--- config.mk ---
export PLATFORM = ihp-sg13g2
export DESIGN_NAME = display_scan_mux
export DESIGN_NICKNAME = d
export VERILOG_FILES = /design/src/rtl/display_pkg.sv /design/src/rtl/bcd_to_7seg.sv /design/src/rtl/display_scan_mux.sv
export SDC_FILE = /design/constraint.sdc
export NUM_CORES = 1
export LEC_CHECK = 0
export BUFFER_PORTS_ARGS = -buffer_cell sg13g2_buf_2
export CAP_MARGIN = 20
export CORE_MARGIN = 25
export CORE_UTILIZATION = 51
export DETAILED_ROUTE_END_ITERATION = 8
export HOLD_SLACK_MARGIN = 0.1
export PLACE_DENSITY = 0.84
export SYNTH_ARGS = -nofsm -noshare
export SYNTH_HDL_FRONTEND = slang
export SYNTH_SLANG_ARGS = --single-unit
--- constraint.sdc ---
create_clock -name clk -period 1.65 [get_ports clk]
set_input_delay 0.165 -clock clk [delete_from_list [all_inputs] [get_ports clk]]
set_output_delay 0.165 -clock clk [all_outputs]
set_load 0.03 [all_outputs]
--- src/rtl/display_pkg.sv ---
// Shared display definitions: mode encodings, segment/anode constants and helpers.
// Also used by the switch-mode decoder, so the encodings must stay stable.
package display_pkg;

   typedef enum logic [1:0] {
      MODE_AB    = 2'b00,
      MODE_C     = 2'b01,
      MODE_D     = 2'b10,
      MODE_BLANK = 2'b11
   } display_mode_e;

   localparam logic [6:0] SEG_BLANK = 7'h7F;
   localparam logic [6:0] SEG_DASH  = 7'h3F;
   localparam logic [3:0] ANODE_OFF = 4'hF;

   // Slot 0 is the leftmost digit, which sits on an[3].
   function automatic logic [3:0] anode_for_slot(input logic [1:0] slot);
      return ~(4'b1000 >> slot);
   endfunction

   // Bit k set means slot k holds a leading zero; slot 3 is never suppressed.
   function automatic logic [3:0] leading_zero_mask(input logic [15:0] value);
      logic [3:0] mask;
      mask[0] = (value[15:12] == 4'h0);
      mask[1] = mask[0] && (value[11:8] == 4'h0);
      mask[2] = mask[1] && (value[7:4] == 4'h0);
      mask[3] = 1'b0;
      return mask;
   endfunction

endpackage

--- src/rtl/bcd_to_7seg.sv ---
// Combinational BCD nibble to active-low {g,f,e,d,c,b,a} decoder.
// Codes 10-15 are not valid BCD and show a dash.
module bcd_to_7seg
   import display_pkg::*;
(
   input  logic [3:0] nibble,
   output logic [6:0] seg
);

   always_comb begin
      seg = SEG_DASH;
      case (nibble)
         4'd0: seg = 7'h40;
         4'd1: seg = 7'h79;
         4'd2: seg = 7'h24;
         4'd3: seg = 7'h30;
         4'd4: seg = 7'h19;
         4'd5: seg = 7'h12;
         4'd6: seg = 7'h02;
         4'd7: seg = 7'h78;
         4'd8: seg = 7'h00;
         4'd9: seg = 7'h10;
         default: seg = SEG_DASH;
      endcase
   end

endmodule

--- src/rtl/display_scan_mux.sv ---
// Four-digit multiplexed 7-segment driver with a per-frame snapshot of mode and data.
// Optional macro LEADING_ZERO_BLANK_EN suppresses leading zeros in the C and D modes.
module display_scan_mux
   import display_pkg::*;
#(
   parameter int REFRESH_DIV  = 50000,
   parameter int BLANK_CYCLES = 500
)
(
   input  logic        clk,
   input  logic        rst,
   input  logic [1:0]  mode,
   input  logic [7:0]  digits_A,
   input  logic [7:0]  digits_B,
   input  logic [15:0] digits_C,
   input  logic [15:0] digits_D,
   output logic [3:0]  an,
   output logic [6:0]  seg,
   output logic        dp,
   output logic        frame_tick
);

   localparam int DIV_W = $clog2(REFRESH_DIV);

   logic [DIV_W-1:0] div_cnt;
   logic [1:0]       dig_idx;
   logic             div_term;
   logic             frame_end;
   display_mode_e    mode_q;
   logic [7:0]       a_q;
   logic [7:0]       b_q;
   logic [15:0]      c_q;
   logic [15:0]      d_q;
   logic [3:0]       nibble;
   logic [6:0]       seg_dec;
   logic             slot_dp;
   logic             slot_lit;
   logic             slot_suppressed;

   assign div_term  = (div_cnt == DIV_W'(REFRESH_DIV - 1));
   assign frame_end = div_term && (dig_idx == 2'd3);

   always_ff @(posedge clk or posedge rst) begin
      if (rst) begin
         div_cnt <= '0;
         dig_idx <= 2'd0;
      end else if (div_term) begin
         div_cnt <= '0;
         dig_idx <= dig_idx + 2'd1;
      end else begin
         div_cnt <= div_cnt + 1'b1;
      end
   end

   // The snapshot is only refreshed at the frame boundary so a frame never mixes old and new data.
   always_ff @(posedge clk or posedge rst) begin
      if (rst) begin
         mode_q     <= MODE_BLANK;
         a_q        <= 8'h00;
         b_q        <= 8'h00;
         c_q        <= 16'h0000;
         d_q        <= 16'h0000;
         frame_tick <= 1'b0;
      end else begin
         frame_tick <= frame_end;
         if (frame_end) begin
            mode_q <= display_mode_e'(mode);
            a_q    <= digits_A;
            b_q    <= digits_B;
            c_q    <= digits_C;
            d_q    <= digits_D;
         end
      end
   end

`ifdef LEADING_ZERO_BLANK_EN
   logic [3:0] zero_mask;

   always_ff @(posedge clk or posedge rst) begin
      if (rst) begin
         zero_mask <= 4'h0;
      end else if (frame_end) begin
         if (mode == MODE_C) begin
            zero_mask <= leading_zero_mask(digits_C);
         end else if (mode == MODE_D) begin
            zero_mask <= leading_zero_mask(digits_D);
         end else begin
            zero_mask <= 4'h0;
         end
      end
   end

   assign slot_suppressed = zero_mask[dig_idx];
`else
   assign slot_suppressed = 1'b0;
`endif

   // Every mode is a 16-bit word read MSB nibble first, so one shift serves them all.
   always_comb begin
      nibble   = 4'h0;
      slot_dp  = 1'b1;
      slot_lit = 1'b1;
      case (mode_q)
         MODE_AB: begin
            nibble  = 4'({a_q, b_q} >> {~dig_idx, 2'b00});
            slot_dp = (dig_idx != 2'd1);
         end
         MODE_C:  nibble = 4'(c_q >> {~dig_idx, 2'b00});
         MODE_D:  nibble = 4'(d_q >> {~dig_idx, 2'b00});
         default: slot_lit = 1'b0;
      endcase
      if (slot_suppressed) begin
         slot_lit = 1'b0;
      end
   end

   bcd_to_7seg u_decoder (
      .nibble (nibble),
      .seg    (seg_dec)
   );

   // The dark window at the start of each slot hides ghosting while anodes switch.
   always_ff @(posedge clk or posedge rst) begin
      if (rst) begin
         an  <= ANODE_OFF;
         seg <= SEG_BLANK;
         dp  <= 1'b1;
      end else if ((div_cnt < DIV_W'(BLANK_CYCLES)) || !slot_lit) begin
         an  <= ANODE_OFF;
         seg <= SEG_BLANK;
         dp  <= 1'b1;
      end else begin
         an  <= anode_for_slot(dig_idx);
         seg <= seg_dec;
         dp  <= slot_dp;
      end
   end

endmodule

; After elaboration in Yosys (flattened, before gate mapping)
; Memory sizes are Yosys's and may differ from the RTL's.
; Cells that the tools add are included.
[totals]
ff_bits = 81
latchBits = 0
mem_bits_rw = 0
rom_bits = 112
input_bits = 52
elab_cells = 38
memories = 1
[mem_list]
columns = memory, words, width, rd, rd_clocked_by_memory_dff, write_ports, line_no
row1 = (no name shown), 16, 7, 1, 0, 0, bcd_to_7seg.sv:12  ; case (nibble)
[classes]
n_addsub = 2
multipliers = 0
n_div = 0
n_lt_le_gt_ge = 1
n_eq_ne = 5
n_shift = 4
n_mux = 7
bitwise_logic = 2
n_reduce_logical = 5
[op_table]
columns = operator, count
row1 = 16-bit by 4-bit >> shifter with 4-bit output, 3
row2 = 16-bit by 1-bit adder with 16-bit output (second input constant), 1
row3 = 16-bit == test (second input constant), 1
row4 = 16-bit by 9-bit < comparator with 1-bit output (second input constant), 1
row5 = 16-bit 2-to-1 mux, 1
row6 = 4-bit one-hot mux with 3 select lines, 1
row7 = 7-bit 2-to-1 mux, 1
row8 = 2-bit == test (second input constant), 2
row9 = 4-bit 2-to-1 mux, 1
row10 = 4-bit NOT, 1
row11 = 4-bit by 2-bit >> shifter with 4-bit output (first input constant), 1
row12 = 1-bit 2-to-1 mux, 3
row13 = 3-bit OR reduction, 1
row14 = 2-bit by 1-bit adder with 2-bit output (second input constant), 1
row15 = 2-bit by 1-bit == test with 1-bit output (second input constant), 1
row16 = 2-bit zero test, 1
row17 = 2-bit by 1-bit != test with 1-bit output (second input constant), 1
row18 = 2-bit NOT, 1
row19 = 1-bit logical AND, 1
row20 = 1-bit zero test, 1
row21 = 1-bit logical OR, 1

; Depth between registers and ports, before layout
; Gate-level depths: netlist (run 1).
[depth]
ltp_word = 6
ltp_mapped = 8

; Modules after synthesis
; A second synthesis (run 1) with hierarchy kept.
[unflattened]
hier_cells = 281
hier_area_um2 = 6738.5
[by_module_without_submodules]
columns = mod, n_inst, cells_each, area_each_um2
row1 = display_scan_mux, 1, 259, 6546.2
row2 = bcd_to_7seg, 1, 22, 192.3

; Worst setup path before layout (run 1)
; OpenSTA, ideal clock, no wires.
[synth_path]
path_kind = register to register
startpoint = register dig_idx[0]
endpoint = register seg[3]
setup_ns = 0.133
arrival_time_ns = 1.203
required_time_ns = 1.517
setup_slack_ns = 0.314
path_stages_with_launch = 8
period_less_slack_ns = 1.336
path_cell_list = dfrbpq_1 -> buf_4 -> buf_2 -> mux4_1 -> a22oi_1 -> and4_1 -> nand2b_1 -> a221oi_1
[synth_between]
elab_chain_cells = 5
[synth_lines]
columns = element, line_no
row1 = "start, declared", display_scan_mux.sv:26  ; logic [1:0] dig_idx;
row2 = "start signal, assigned", display_scan_mux.sv:49  ; dig_idx <= dig_idx + 2'd1;
row3 = 2-bit NOT *, "display_scan_mux.sv:105, display_scan_mux.sv:108, display_scan_mux.sv:109"
row4 = "16-bit by 4-bit >> shifter with 4-bit output, on equally long branches", "display_scan_mux.sv:109, display_scan_mux.sv:105, display_scan_mux.sv:108"
row5 = 4-bit one-hot mux with 3 select lines *, display_scan_mux.sv:103  ; case (mode_q)
row6 = memory read 16 x 7 bit *, --
row7 = 7-bit 2-to-1 mux *, display_scan_mux.sv:128  ; end else if ((div_cnt < DIV_W'(BLANK_CYCLES)) || !slot_lit) begin
row8 = "end signal, assigned", display_scan_mux.sv:134  ; seg <= seg_dec;
row9 = "end, declared", display_scan_mux.sv:18  ; output logic [6:0] seg,
; Every way passes the cells marked *; elsewhere a longest branch is shown, timed or not.
; A chain may end at the register's enable or synchronous reset.

; Worst setup path after layout (run 1)
; Ends and elaborated chain as after synthesis.

==> results of run 1 <==
## timing repair
action | 4_1_cts | 5_1_grt
hold buffers | 51 | 0
endpoints found under the hold margin | 51 | 0
resized for setup | 0 | 2
endpoints found under the setup margin | 0 | 22
setup buffers | 0 | 2
## registers in the layout, indices dropped and copies added, names as in the netlist
register and cells:
c_q 16, d_q 16, div_cnt 16, a_q 8, b_q 8, seg 7
an 4, dig_idx 2, mode_q 2, dp 1, frame_tick 1
## routing by layer
layer,routed length (µm),GRT usage,vias to the layer above,share of wire
Metal1,-,-,1414,-
Metal3,5470,0.0991,63,0.40
Metal4,718,0.00625,0,0.053
Metal2,7400,0.189,1266,0.54
Metal5,0,0,-,0
## critical path, stage by stage, from the launching register on
cell,delay (ns)
dfrbpq_1,0.18
buf_2,0.15
buf_1,0.21
mux4_1,0.30
nand3_1,0.11
and2_1,0.15
nand2_1,0.12
a221oi_1,0.15
## cell type report
class | count | share of cell area
inverter | 22 | 0.0139
clock inverter | 15 | 0.00934
timing repair buffer | 151 | 0.193
clock buffer | 17 | 0.0449
sequential | 81 | 0.454
multi-input combinational | 169 | 0.285
## cell usage after synthesis, drive strengths merged
cell,number,area (µm²)
nand4,5,54.4
a22oi,7,75.9
or4,2,29.0
a21oi,5,45.4
and4,4,58.1
nor2b,3,27.2
nor4,1,10.9
nor2,13,94.3
nor3,6,61.7
nand2b,4,36.3
and3,1,12.7
o21ai,7,63.5
nand3,5,45.4
a221oi,3,43.5
or2,4,36.3
inv,22,120
buf,12,136
a21o,3,38.1
nand2,12,87.1
xnor2,13,189
and2,4,36.3
xor2,3,43.5
dfrbpq,81,3970
mux2,52,943
mux4,12,457
## per-stage QoR
| stage | utilization | hold slack, ns |
|---|---|---|
| CTS | 0.696 | 0.296 |
| floorplan | - | 0.269 |
| finish | 0.698 | 0.292 |
| global placement | 0.592 | 0.282 |
| global route | 0.698 | 0.327 |
| detailed placement | 0.592 | 0.286 |
## final timing paths
| kind | start | end | slack [ns] | cells past startpoint |
|---|---|---|---|---|
| max in group asynchronous | rst | div_cnt[10]$_DFF_PP0_ | 0.72 | 5 |
| min | div_cnt[7]$_DFF_PP0_ | div_cnt[7]$_DFF_PP0_ | 0.29 | 1 |
| min reg2reg | div_cnt[7]$_DFF_PP0_ | div_cnt[7]$_DFF_PP0_ | 0.29 | 1 |
| max | dig_idx[0]$_DFFE_PP0P_ | seg[3]$_DFF_PP1_ | 0.13 | 7 |
| min in group asynchronous | rst | b_q[0]$_DFFE_PP0P_ | 0.42 | 3 |
| max reg2reg | dig_idx[0]$_DFFE_PP0P_ | seg[3]$_DFF_PP1_ | 0.13 | 7 |
## cell families after synthesis
| group | after synthesis | share of synthesized area |
|---|---|---|
| AND/OR/NAND/NOR | 64 | 0.0878 |
| AO/OA/AOI/OAI | 25 | 0.0397 |
| multiplexers | 64 | 0.209 |
| flip-flops | 81 | 0.591 |
| buffers and inverters | 34 | 0.0381 |
| XOR/XNOR | 16 | 0.0346 |
## report_power, final
part           switching [mW]  internal, mW
Sequential             0.0263          2.66
Clock                   0.537         0.758
Combinational          0.0946         0.159
Total                   0.658          3.58
==> impl_metrics.ini, run 1 <==
[yosys]
syn_avg_cell_area_um2 = 23.6
synth_seq_area_share = 0.591
syn-cell-area_mm2 = 0.00671
synth_fp_nets = 336
yosys_warnings = 1
synth_seq_cells = 81
netlist_instances = 284
ys_types = 28

[grt]
grt_pass1_vias = 2927
grt_max_degree = 17
grt_usage = 0.0707
grt_pass1_wl_um = 20700
antenna_found_initial = 0
overflow = 0

[detailed_routing]
vias = 2743
drt_iter0_drc = 136
ant_nets = 0
vias_per_cell = 6.03
drt-pass1-iter-count = 4
drc_errors = 0
detail_route.wirelength_um = 13600
wire_per_inst_um = 29.9

[placement]
dpl.hpwl_um = 8970
detailedPlace.worstSlack_ns = 0.134
postPlaceCellArea_mm2 = 0.00741
place_congestion = 0.506
port_buffers = 64
place_inst = 370

[die]
die_area_mm2 = 0.0271
ios = 65
die_y_um = 165
start_util = 0.536
die_w_um = 165
n_tap_cell = 0
std_cell_rows = 29
core_mm2 = 0.0125

[power]
powerDensity_mw_per_mm2 = 485
fin_total_pwr_mw = 4.24
leakage_nw = 320
peakVddDrop_mv = 5.67

[critical_path]
cp-end-kind = flip-flop
critPathRequiredTime_ns = 1.84
cp.arrival_ns = 1.71
critPathLaunchType = flip-flop
crit_fanout = 6
path_class = reg2reg

[clock_tree]
cts_tree = built
path_clk_slew_ns = 0.03
htree_levels = 4
clockBufferDepth = 2
numCtsBuffers = 17
root_buffer = buf_4
clkLatencyLatePin_ns = 0.34
clock_sink_count = 81

[run_status]
violations = fanout limit
status = finished with violations

[layout]
fillCellCount = 495
final-seq-area_mm2 = 0.00397
postLayoutCellArea_mm2 = 0.00874
nets = 494
multi_input_area_mm2 = 0.00249
final_common_cell = dfrbpq_1
instances_no_fill = 455
mostFrequentLayoutCells = 81 x dfrbpq_1, 70 x buf_2, 52 x mux2_1, 51 x dlygate4sd3_1, 36 x inv_1
antennaDiodeCount = 0
syn2layout_area_growth_pct = 30.2
layout-drive-gt1-share = 0.196

[job]
drv_cap = 0

[timing]
clock_skew_ns = 0.00899
setup_viol = 0
rsz0062_at_grt = no
hold_violations = 0
worst_pin_slew_ns = 0.262
post-route-worst-setup-slack_ns = 0.126
fin_tns_setup_ns = 0
drv_fanout = 1
min_period_over_period = 0.924
max_freq_ghz = 0.656
post-route-min-period_ns = 1.52
slew_headroom = 0.896
slew_viol_final = 0

[worst_hold_path]
min_path_type = reg2reg
Power figures use the tool's default switching activity.
==> run 2: changes to the inputs <==
ABC_AREA = 1   (was default)
GPL_TIMING_DRIVEN = 0   (was default)
==> run 2 against run 1 <==
Net effect: the run still ends with fanout limit unresolved; routed wire length up 13%; final area up 4.3%; die area up 2.8%; register-to-register slack worse by 0.03 ns; count of clock-buffer cells in the layout unchanged; setup slack worse by 0.027 ns; flip-flop and latch count unchanged; synthesized cell count up 38%.
==> impl_metrics.ini, run 2 <==
[yosys]
synth_most_common_cell = dfrbpq_1
syn_avg_cell_area_um2 = 17.8
synth_ff_type = dfrbpq_1
synth_fp_nets = 445
synthTopCellsByArea = dfrbpq_1 57%, mux2_1 9.4%, nand2_1 6.8%
synth_seq_cells = 81
yosys_warnings = 1
ys_types = 26
synth_seq_area_share = 0.568
netlist_instances = 393
syn-cell-area_mm2 = 0.00698
synth_top_cell_area_share = 0.568
synth_commonest_cells = 81 x dfrbpq_1, 65 x nand2_1, 47 x inv_1
synth_top_cell_by_area = dfrbpq_1

[layout]
postLayoutCellArea_mm2 = 0.00912
fillCellCount = 577
layout-drive-gt1-share = 0.214
mostFrequentLayoutCells = 81 x dfrbpq_1, 74 x buf_2, 62 x nand2_1, 61 x inv_1, 50 x dlygate4sd3_1
syn2layout_area_growth_pct = 30.6
nets = 608
final_common_cell = dfrbpq_1
instances_no_fill = 569
antennaDiodeCount = 0
largestRegisters = c_q: 16 flops, d_q: 16 flops, div_cnt: 16 flops

[grt]
overflow = 0
grt_pass1_vias = 3413
grt_max_degree = 17
grt_usage = 0.0746
grt_pass1_wl_um = 23500
antenna_found_initial = 0

[run_status]
status = finished with violations
violations = fanout limit

[critical_path]
max_stage_delay_ns = 0.18
cp-end-kind = flip-flop
critPathRequiredTime_ns = 1.86
worst_path_most_repeated_cell = nand2_1
path_class = reg2reg
worstPathCellList = buf_8 > inv_2 > buf_4 > buf_1 > nor2_1 > a22oi_1 > nand2_1 > nand2_1 > nor2b_2 > nand2_1 > a21oi_1 > nand2_1 > nor2b_1
cp_slowest_cell = dfrbpq_1
cp.arrival_ns = 1.77
critPathLaunchType = flip-flop
crit_fanout = 8

[clock_tree]
cts_tree = built
numCtsBuffers = 17
path_clk_slew_ns = 0.04
clock_sink_count = 81
root_buffer = buf_4
htree_levels = 4
clockBufferDepth = 2
clkLatencyLatePin_ns = 0.34

[timing]
min_period_over_period = 0.940
rsz0062_at_grt = no
drv_fanout = 1
setup_viol = 0
holdWs_ns = 0.291
worst_pin_slew_ns = 0.313
clock_skew_ns = 0.0107
slew_viol_final = 0
hold_violations = 0
max_freq_ghz = 0.645
post-route-min-period_ns = 1.55
slew_headroom = 0.875

[detailed_routing]
detail_route.wirelength_um = 15300
vias_per_cell = 5.89
ant_nets = 0
drt_iter0_drc = 269
drc_errors = 0
drt-pass1-iter-count = 4
vias = 3353
wire_per_inst_um = 26.9

[die]
die_area_mm2 = 0.0279
start_util = 0.530
die_y_um = 167
ios = 65
die_w_um = 167
n_tap_cell = 0
std_cell_rows = 30
core_mm2 = 0.0132

[power]
fin_total_pwr_mw = 4.14
leakage_nw = 335
peakVddDrop_mv = 7.19
powerDensity_mw_per_mm2 = 454

[worst_hold_path]
min_path_type = reg2reg

[placement]
postPlaceCellArea_mm2 = 0.00775
port_buffers = 64
place_inst = 483
dpl.hpwl_um = 10400
place_congestion = 0.501

[job]
drv_cap = 0
==> run 2: cell types whose count changed in the layout (fill, tap and decap cells not counted), moves of 8 or more <==
cell,previous run,this run
nor2_1,13,41
buf_1,30,21
buf_8,16,24
mux4_1,12,0
nand2_1,12,62
nand3_1,5,24
inv_1,36,61
nor2b_1,3,12
mux2_1,52,36
o21ai_1,7,20
==> run 2: cell type report <==
| class | instances | area, µm² | area share |
|---|---|---|---|
| Clock inverter | 15 | 81.6 | 0.00896 |
| Inverter | 50 | 290 | 0.0318 |
| Buffer | 12 | 236 | 0.0259 |
| Clock buffer | 17 | 392 | 0.0430 |
| Sequential cell | 81 | 3970 | 0.435 |
| Multi-Input combinational cell | 250 | 2510 | 0.276 |
| Timing Repair Buffer | 144 | 1640 | 0.180 |
==> run 2: metal layers <==
layer   GRT usage  vias to the layer above  routed length [µm]
Metal5          0                        -                  31
Metal4    0.00159                        2                 654
Metal3      0.108                       98                6290
Metal2      0.200                     1581                8310
Metal1          -                     1672                   -
==> run 2: path summary, 6_finish.rpt <==
path	to	slack (ns)	cells past startpoint	startpoint
setup reg to reg	seg[3]$_DFF_PP1_	0.1	13	dig_idx[1]$_DFFE_PP0P_
setup / recovery	seg[3]$_DFF_PP1_	0.1	13	dig_idx[1]$_DFFE_PP0P_
hold reg to reg	div_cnt[11]$_DFF_PP0_	0.29	1	div_cnt[11]$_DFF_PP0_
hold / removal	div_cnt[11]$_DFF_PP0_	0.29	1	div_cnt[11]$_DFF_PP0_
min in group asynchronous	dig_idx[1]$_DFFE_PP0P_	0.32	4	rst
max in group asynchronous	d_q[11]$_DFFE_PP0P_	0.75	6	rst
==> run 2: stage by stage <==
stage               utilization  setup slack, ns  TNS (ns)
finish                    0.692           0.0984         0
detailed placement        0.589          -0.0413    -0.121
CTS                       0.687           0.0244         0
floorplan                     -            0.451         0
global route              0.692           0.0132         0
global placement          0.574            0.274         0
==> run 2: worst max-delay path, delay by kind of cell, from the launching register on <==
| kind | cells | cell delay, ns |
|---|---|---|
| buffers and inverters | 4 | 0.41 |
| AND/OR/NAND/NOR | 7 | 0.64 |
| flip-flops | 1 | 0.18 |
| AO/OA/AOI/OAI | 2 | 0.17 |
==> run 2: logic make-up (layout without fill, tap and decap cells) <==
group,Yosys count,after routing,synth area share
simple gates,170,170,0.198
flops,81,81,0.568
buf+inv,62,238,0.0751
mux,37,37,0.0964
compound gates,36,36,0.0478
xor+xnor,7,7,0.0145
==> run 2: power breakdown <==
group | switching, mW | total (mW) | internal, mW
logic | 0.0717 | 0.199 | 0.128
registers | 0.0187 | 2.63 | 2.61
clock network | 0.550 | 1.31 | 0.759
==> run 2: what timing repair did <==
action / CTS / global route
hold endpoints to repair: 50 / 0
pin swaps: 0 / 2
setup buffers: 0 / 4
gates resized for setup: 1 / 15
hold buffers: 50 / 0
endpoints found under the setup margin: 12 / 47
==> run 3: changes to the inputs <==
CORE_UTILIZATION = 56   (was 51)
PLACE_DENSITY = 0.87   (was 0.84)
clock period = 1.67 ns   (was 1.65 ns; I/O delays follow)
==> run 3 against run 2 <==
Net effect: the run still ends with fanout limit unresolved; register-to-register slack is essentially flat; critical path depth unchanged; via count down 1.4%; sequential share of layout area about the same; worst hold slack worse by 0.091 ns; total power decreased by 1.0%; global-route usage up 0.83 points; first-iteration DRC count is 13% higher; largest cell class unchanged; largest power group unchanged.
==> impl_metrics.ini, run 3 (same netlist as run 2, synthesis figures left out) <==
[run_status]
status = finished with violations
violations = fanout limit

[timing]
post-route-worst-setup-slack_ns = 0.101
fin_tns_setup_ns = 0
max_freq_ghz = 0.637
worst_pin_slew_ns = 0.255
clock_skew_ns = 0.0110
post-route-min-period_ns = 1.57
hold_violations = 0
slew_headroom = 0.898
slew_viol_final = 0
min_period_over_period = 0.940
holdWs_ns = 0.200
setup_viol = 0
drv_fanout = 1

[layout]
mostFrequentLayoutCells = 81 x dfrbpq_1, 72 x buf_2, 62 x nand2_1, 61 x inv_1, 50 x dlygate4sd3_1
syn2layout_area_growth_pct = 30.4
fillCellCount = 493
nets = 607
instances_no_fill = 568
largestRegisters = c_q: 16 flops, d_q: 16 flops, div_cnt: 16 flops
layout-drive-gt1-share = 0.211
final_common_cell = dfrbpq_1
antennaDiodeCount = 0
postLayoutCellArea_mm2 = 0.00911
postLayoutCoreUtil = 0.749

[job]
drv_cap = 0

[grt]
grt_max_degree = 17
grt_usage = 0.0829
grt_pass1_vias = 3314
antenna_found_initial = 0
grt_pass1_wl_um = 23800
overflow = 0

[detailed_routing]
metal3_length_um = 6060
vias = 3305
ant_nets = 0
metal2Wirelength_um = 8360
wire_per_inst_um = 27.1
drt_iter0_drc = 304
metal4_wirelength_um = 979
vias_per_cell = 5.82
detail_route.wirelength_um = 15400
drc_errors = 0
drt-pass1-iter-count = 4

[die]
ios = 65
core_mm2 = 0.0122
die_y_um = 162
std_cell_rows = 29
die_w_um = 162
start_util = 0.575
n_tap_cell = 0
die_area_mm2 = 0.0261

[critical_path]
path_class = reg2reg
r2r_slack_ns = 0.10
timing.rr.start = dig_idx[0]$_DFFE_PP0P_
r2r_end = seg[3]$_DFF_PP1_
cp-end-kind = flip-flop
crit_fanout = 8
critPathRequiredTime_ns = 1.88
cp.arrival_ns = 1.78
critPathLaunchType = flip-flop
r2r_cells = 13

[worst_hold_path]
min_path_type = in2async

[placement]
detailedPlace.worstSlack_ns = -0.0649
place_congestion = 0.514
place_inst = 482
postPlaceCellArea_mm2 = 0.00775
dpl.hpwl_um = 10500
port_buffers = 64

[clock_tree]
clockBufferDepth = 2
clkLatencyLatePin_ns = 0.34
numCtsBuffers = 17
htree_levels = 4
path_clk_slew_ns = 0.04
cts_tree = built
clock_sink_count = 81
root_buffer = buf_4

[power]
powerDensity_mw_per_mm2 = 450
leakage_nw = 270
peakVddDrop_mv = 6.27
fin_total_pwr_mw = 4.10
[run 3: changes by cell type in the layout (fill, tap and decap cells not counted)]
cell,before,now
a21oi_1,12,11
a21oi_2,0,1
buf_1,21,22
buf_2,74,72
nor2_1,41,42
nor2_2,3,2
[run 3: how the worst max path moves through the flow]
stage | start | end | slack (ns) | cells past startpoint
6_report | dig_idx[0]$_DFFE_PP0P_ | seg[3]$_DFF_PP1_ | 0.10 | 13
5_1_grt | dig_idx[0]$_DFFE_PP0P_ | seg[3]$_DFF_PP1_ | -0.006 | 13
4_1_cts | dig_idx[0]$_DFFE_PP0P_ | seg[3]$_DFF_PP1_ | 0.03 | 15
3_5_place_dp | dig_idx[0]$_DFFE_PP0P_ | seg[3]$_DFF_PP1_ | -0.06 | 13
3_3_place_gp | rst | dp$_DFF_PP1_ | 0.29 | 2
2_1_floorplan | div_cnt[0]$_DFF_PP0_ | c_q[12]$_DFFE_PP0P_ | 0.47 | 8
[run 3: cell type report]
cell class | count | area (µm²) | area share
clock inverters | 15 | 81.6 | 0.00896
inverters | 50 | 290 | 0.0319
repair buffers | 143 | 1630 | 0.178
multi-input cells | 250 | 2510 | 0.276
clock buffers | 17 | 392 | 0.0430
plain buffers | 12 | 236 | 0.0259
flip-flops and latches | 81 | 3970 | 0.436
[run 3: power by group]
group	internal, mW	switching [mW]	total, mW
combinational	0.125	0.0708	0.196
sequential	2.58	0.0203	2.60
clock	0.750	0.550	1.30
total	3.45	0.641	4.10
[run 3: what timing repair did]
item | 4_1_cts | 5_1_grt
setup buffers | 0 | 4
pin swaps | 0 | 2
endpoints found under the hold margin | 50 | 0
hold buffers | 50 | 0
resized for setup | 2 | 11
gates cloned | 0 | 0
setup endpoints to repair | 12 | 44
[run 3: routing by layer]
| layer | track usage | vias up | part of all wire |
|---|---|---|---|
| Metal4 | 0.00208 | 0 | 0.064 |
| Metal2 | 0.231 | 1495 | 0.54 |
| Metal1 | - | 1669 | - |
| Metal5 | 0 | - | 0 |
| Metal3 | 0.113 | 141 | 0.39 |
[run 3: worst max-delay path: stages, from the launching register on]
cell and delay [ns]:
dfrbpq_1 0.19, buf_8 0.07, buf_2 0.13, buf_2 0.12, buf_4 0.12, nor2_1 0.08
a22oi_1 0.11, nand2_1 0.08, nand2_1 0.06, nor2b_2 0.15, nand2_1 0.10, a21oi_1 0.10
nand2_1 0.09, nor2b_1 0.05
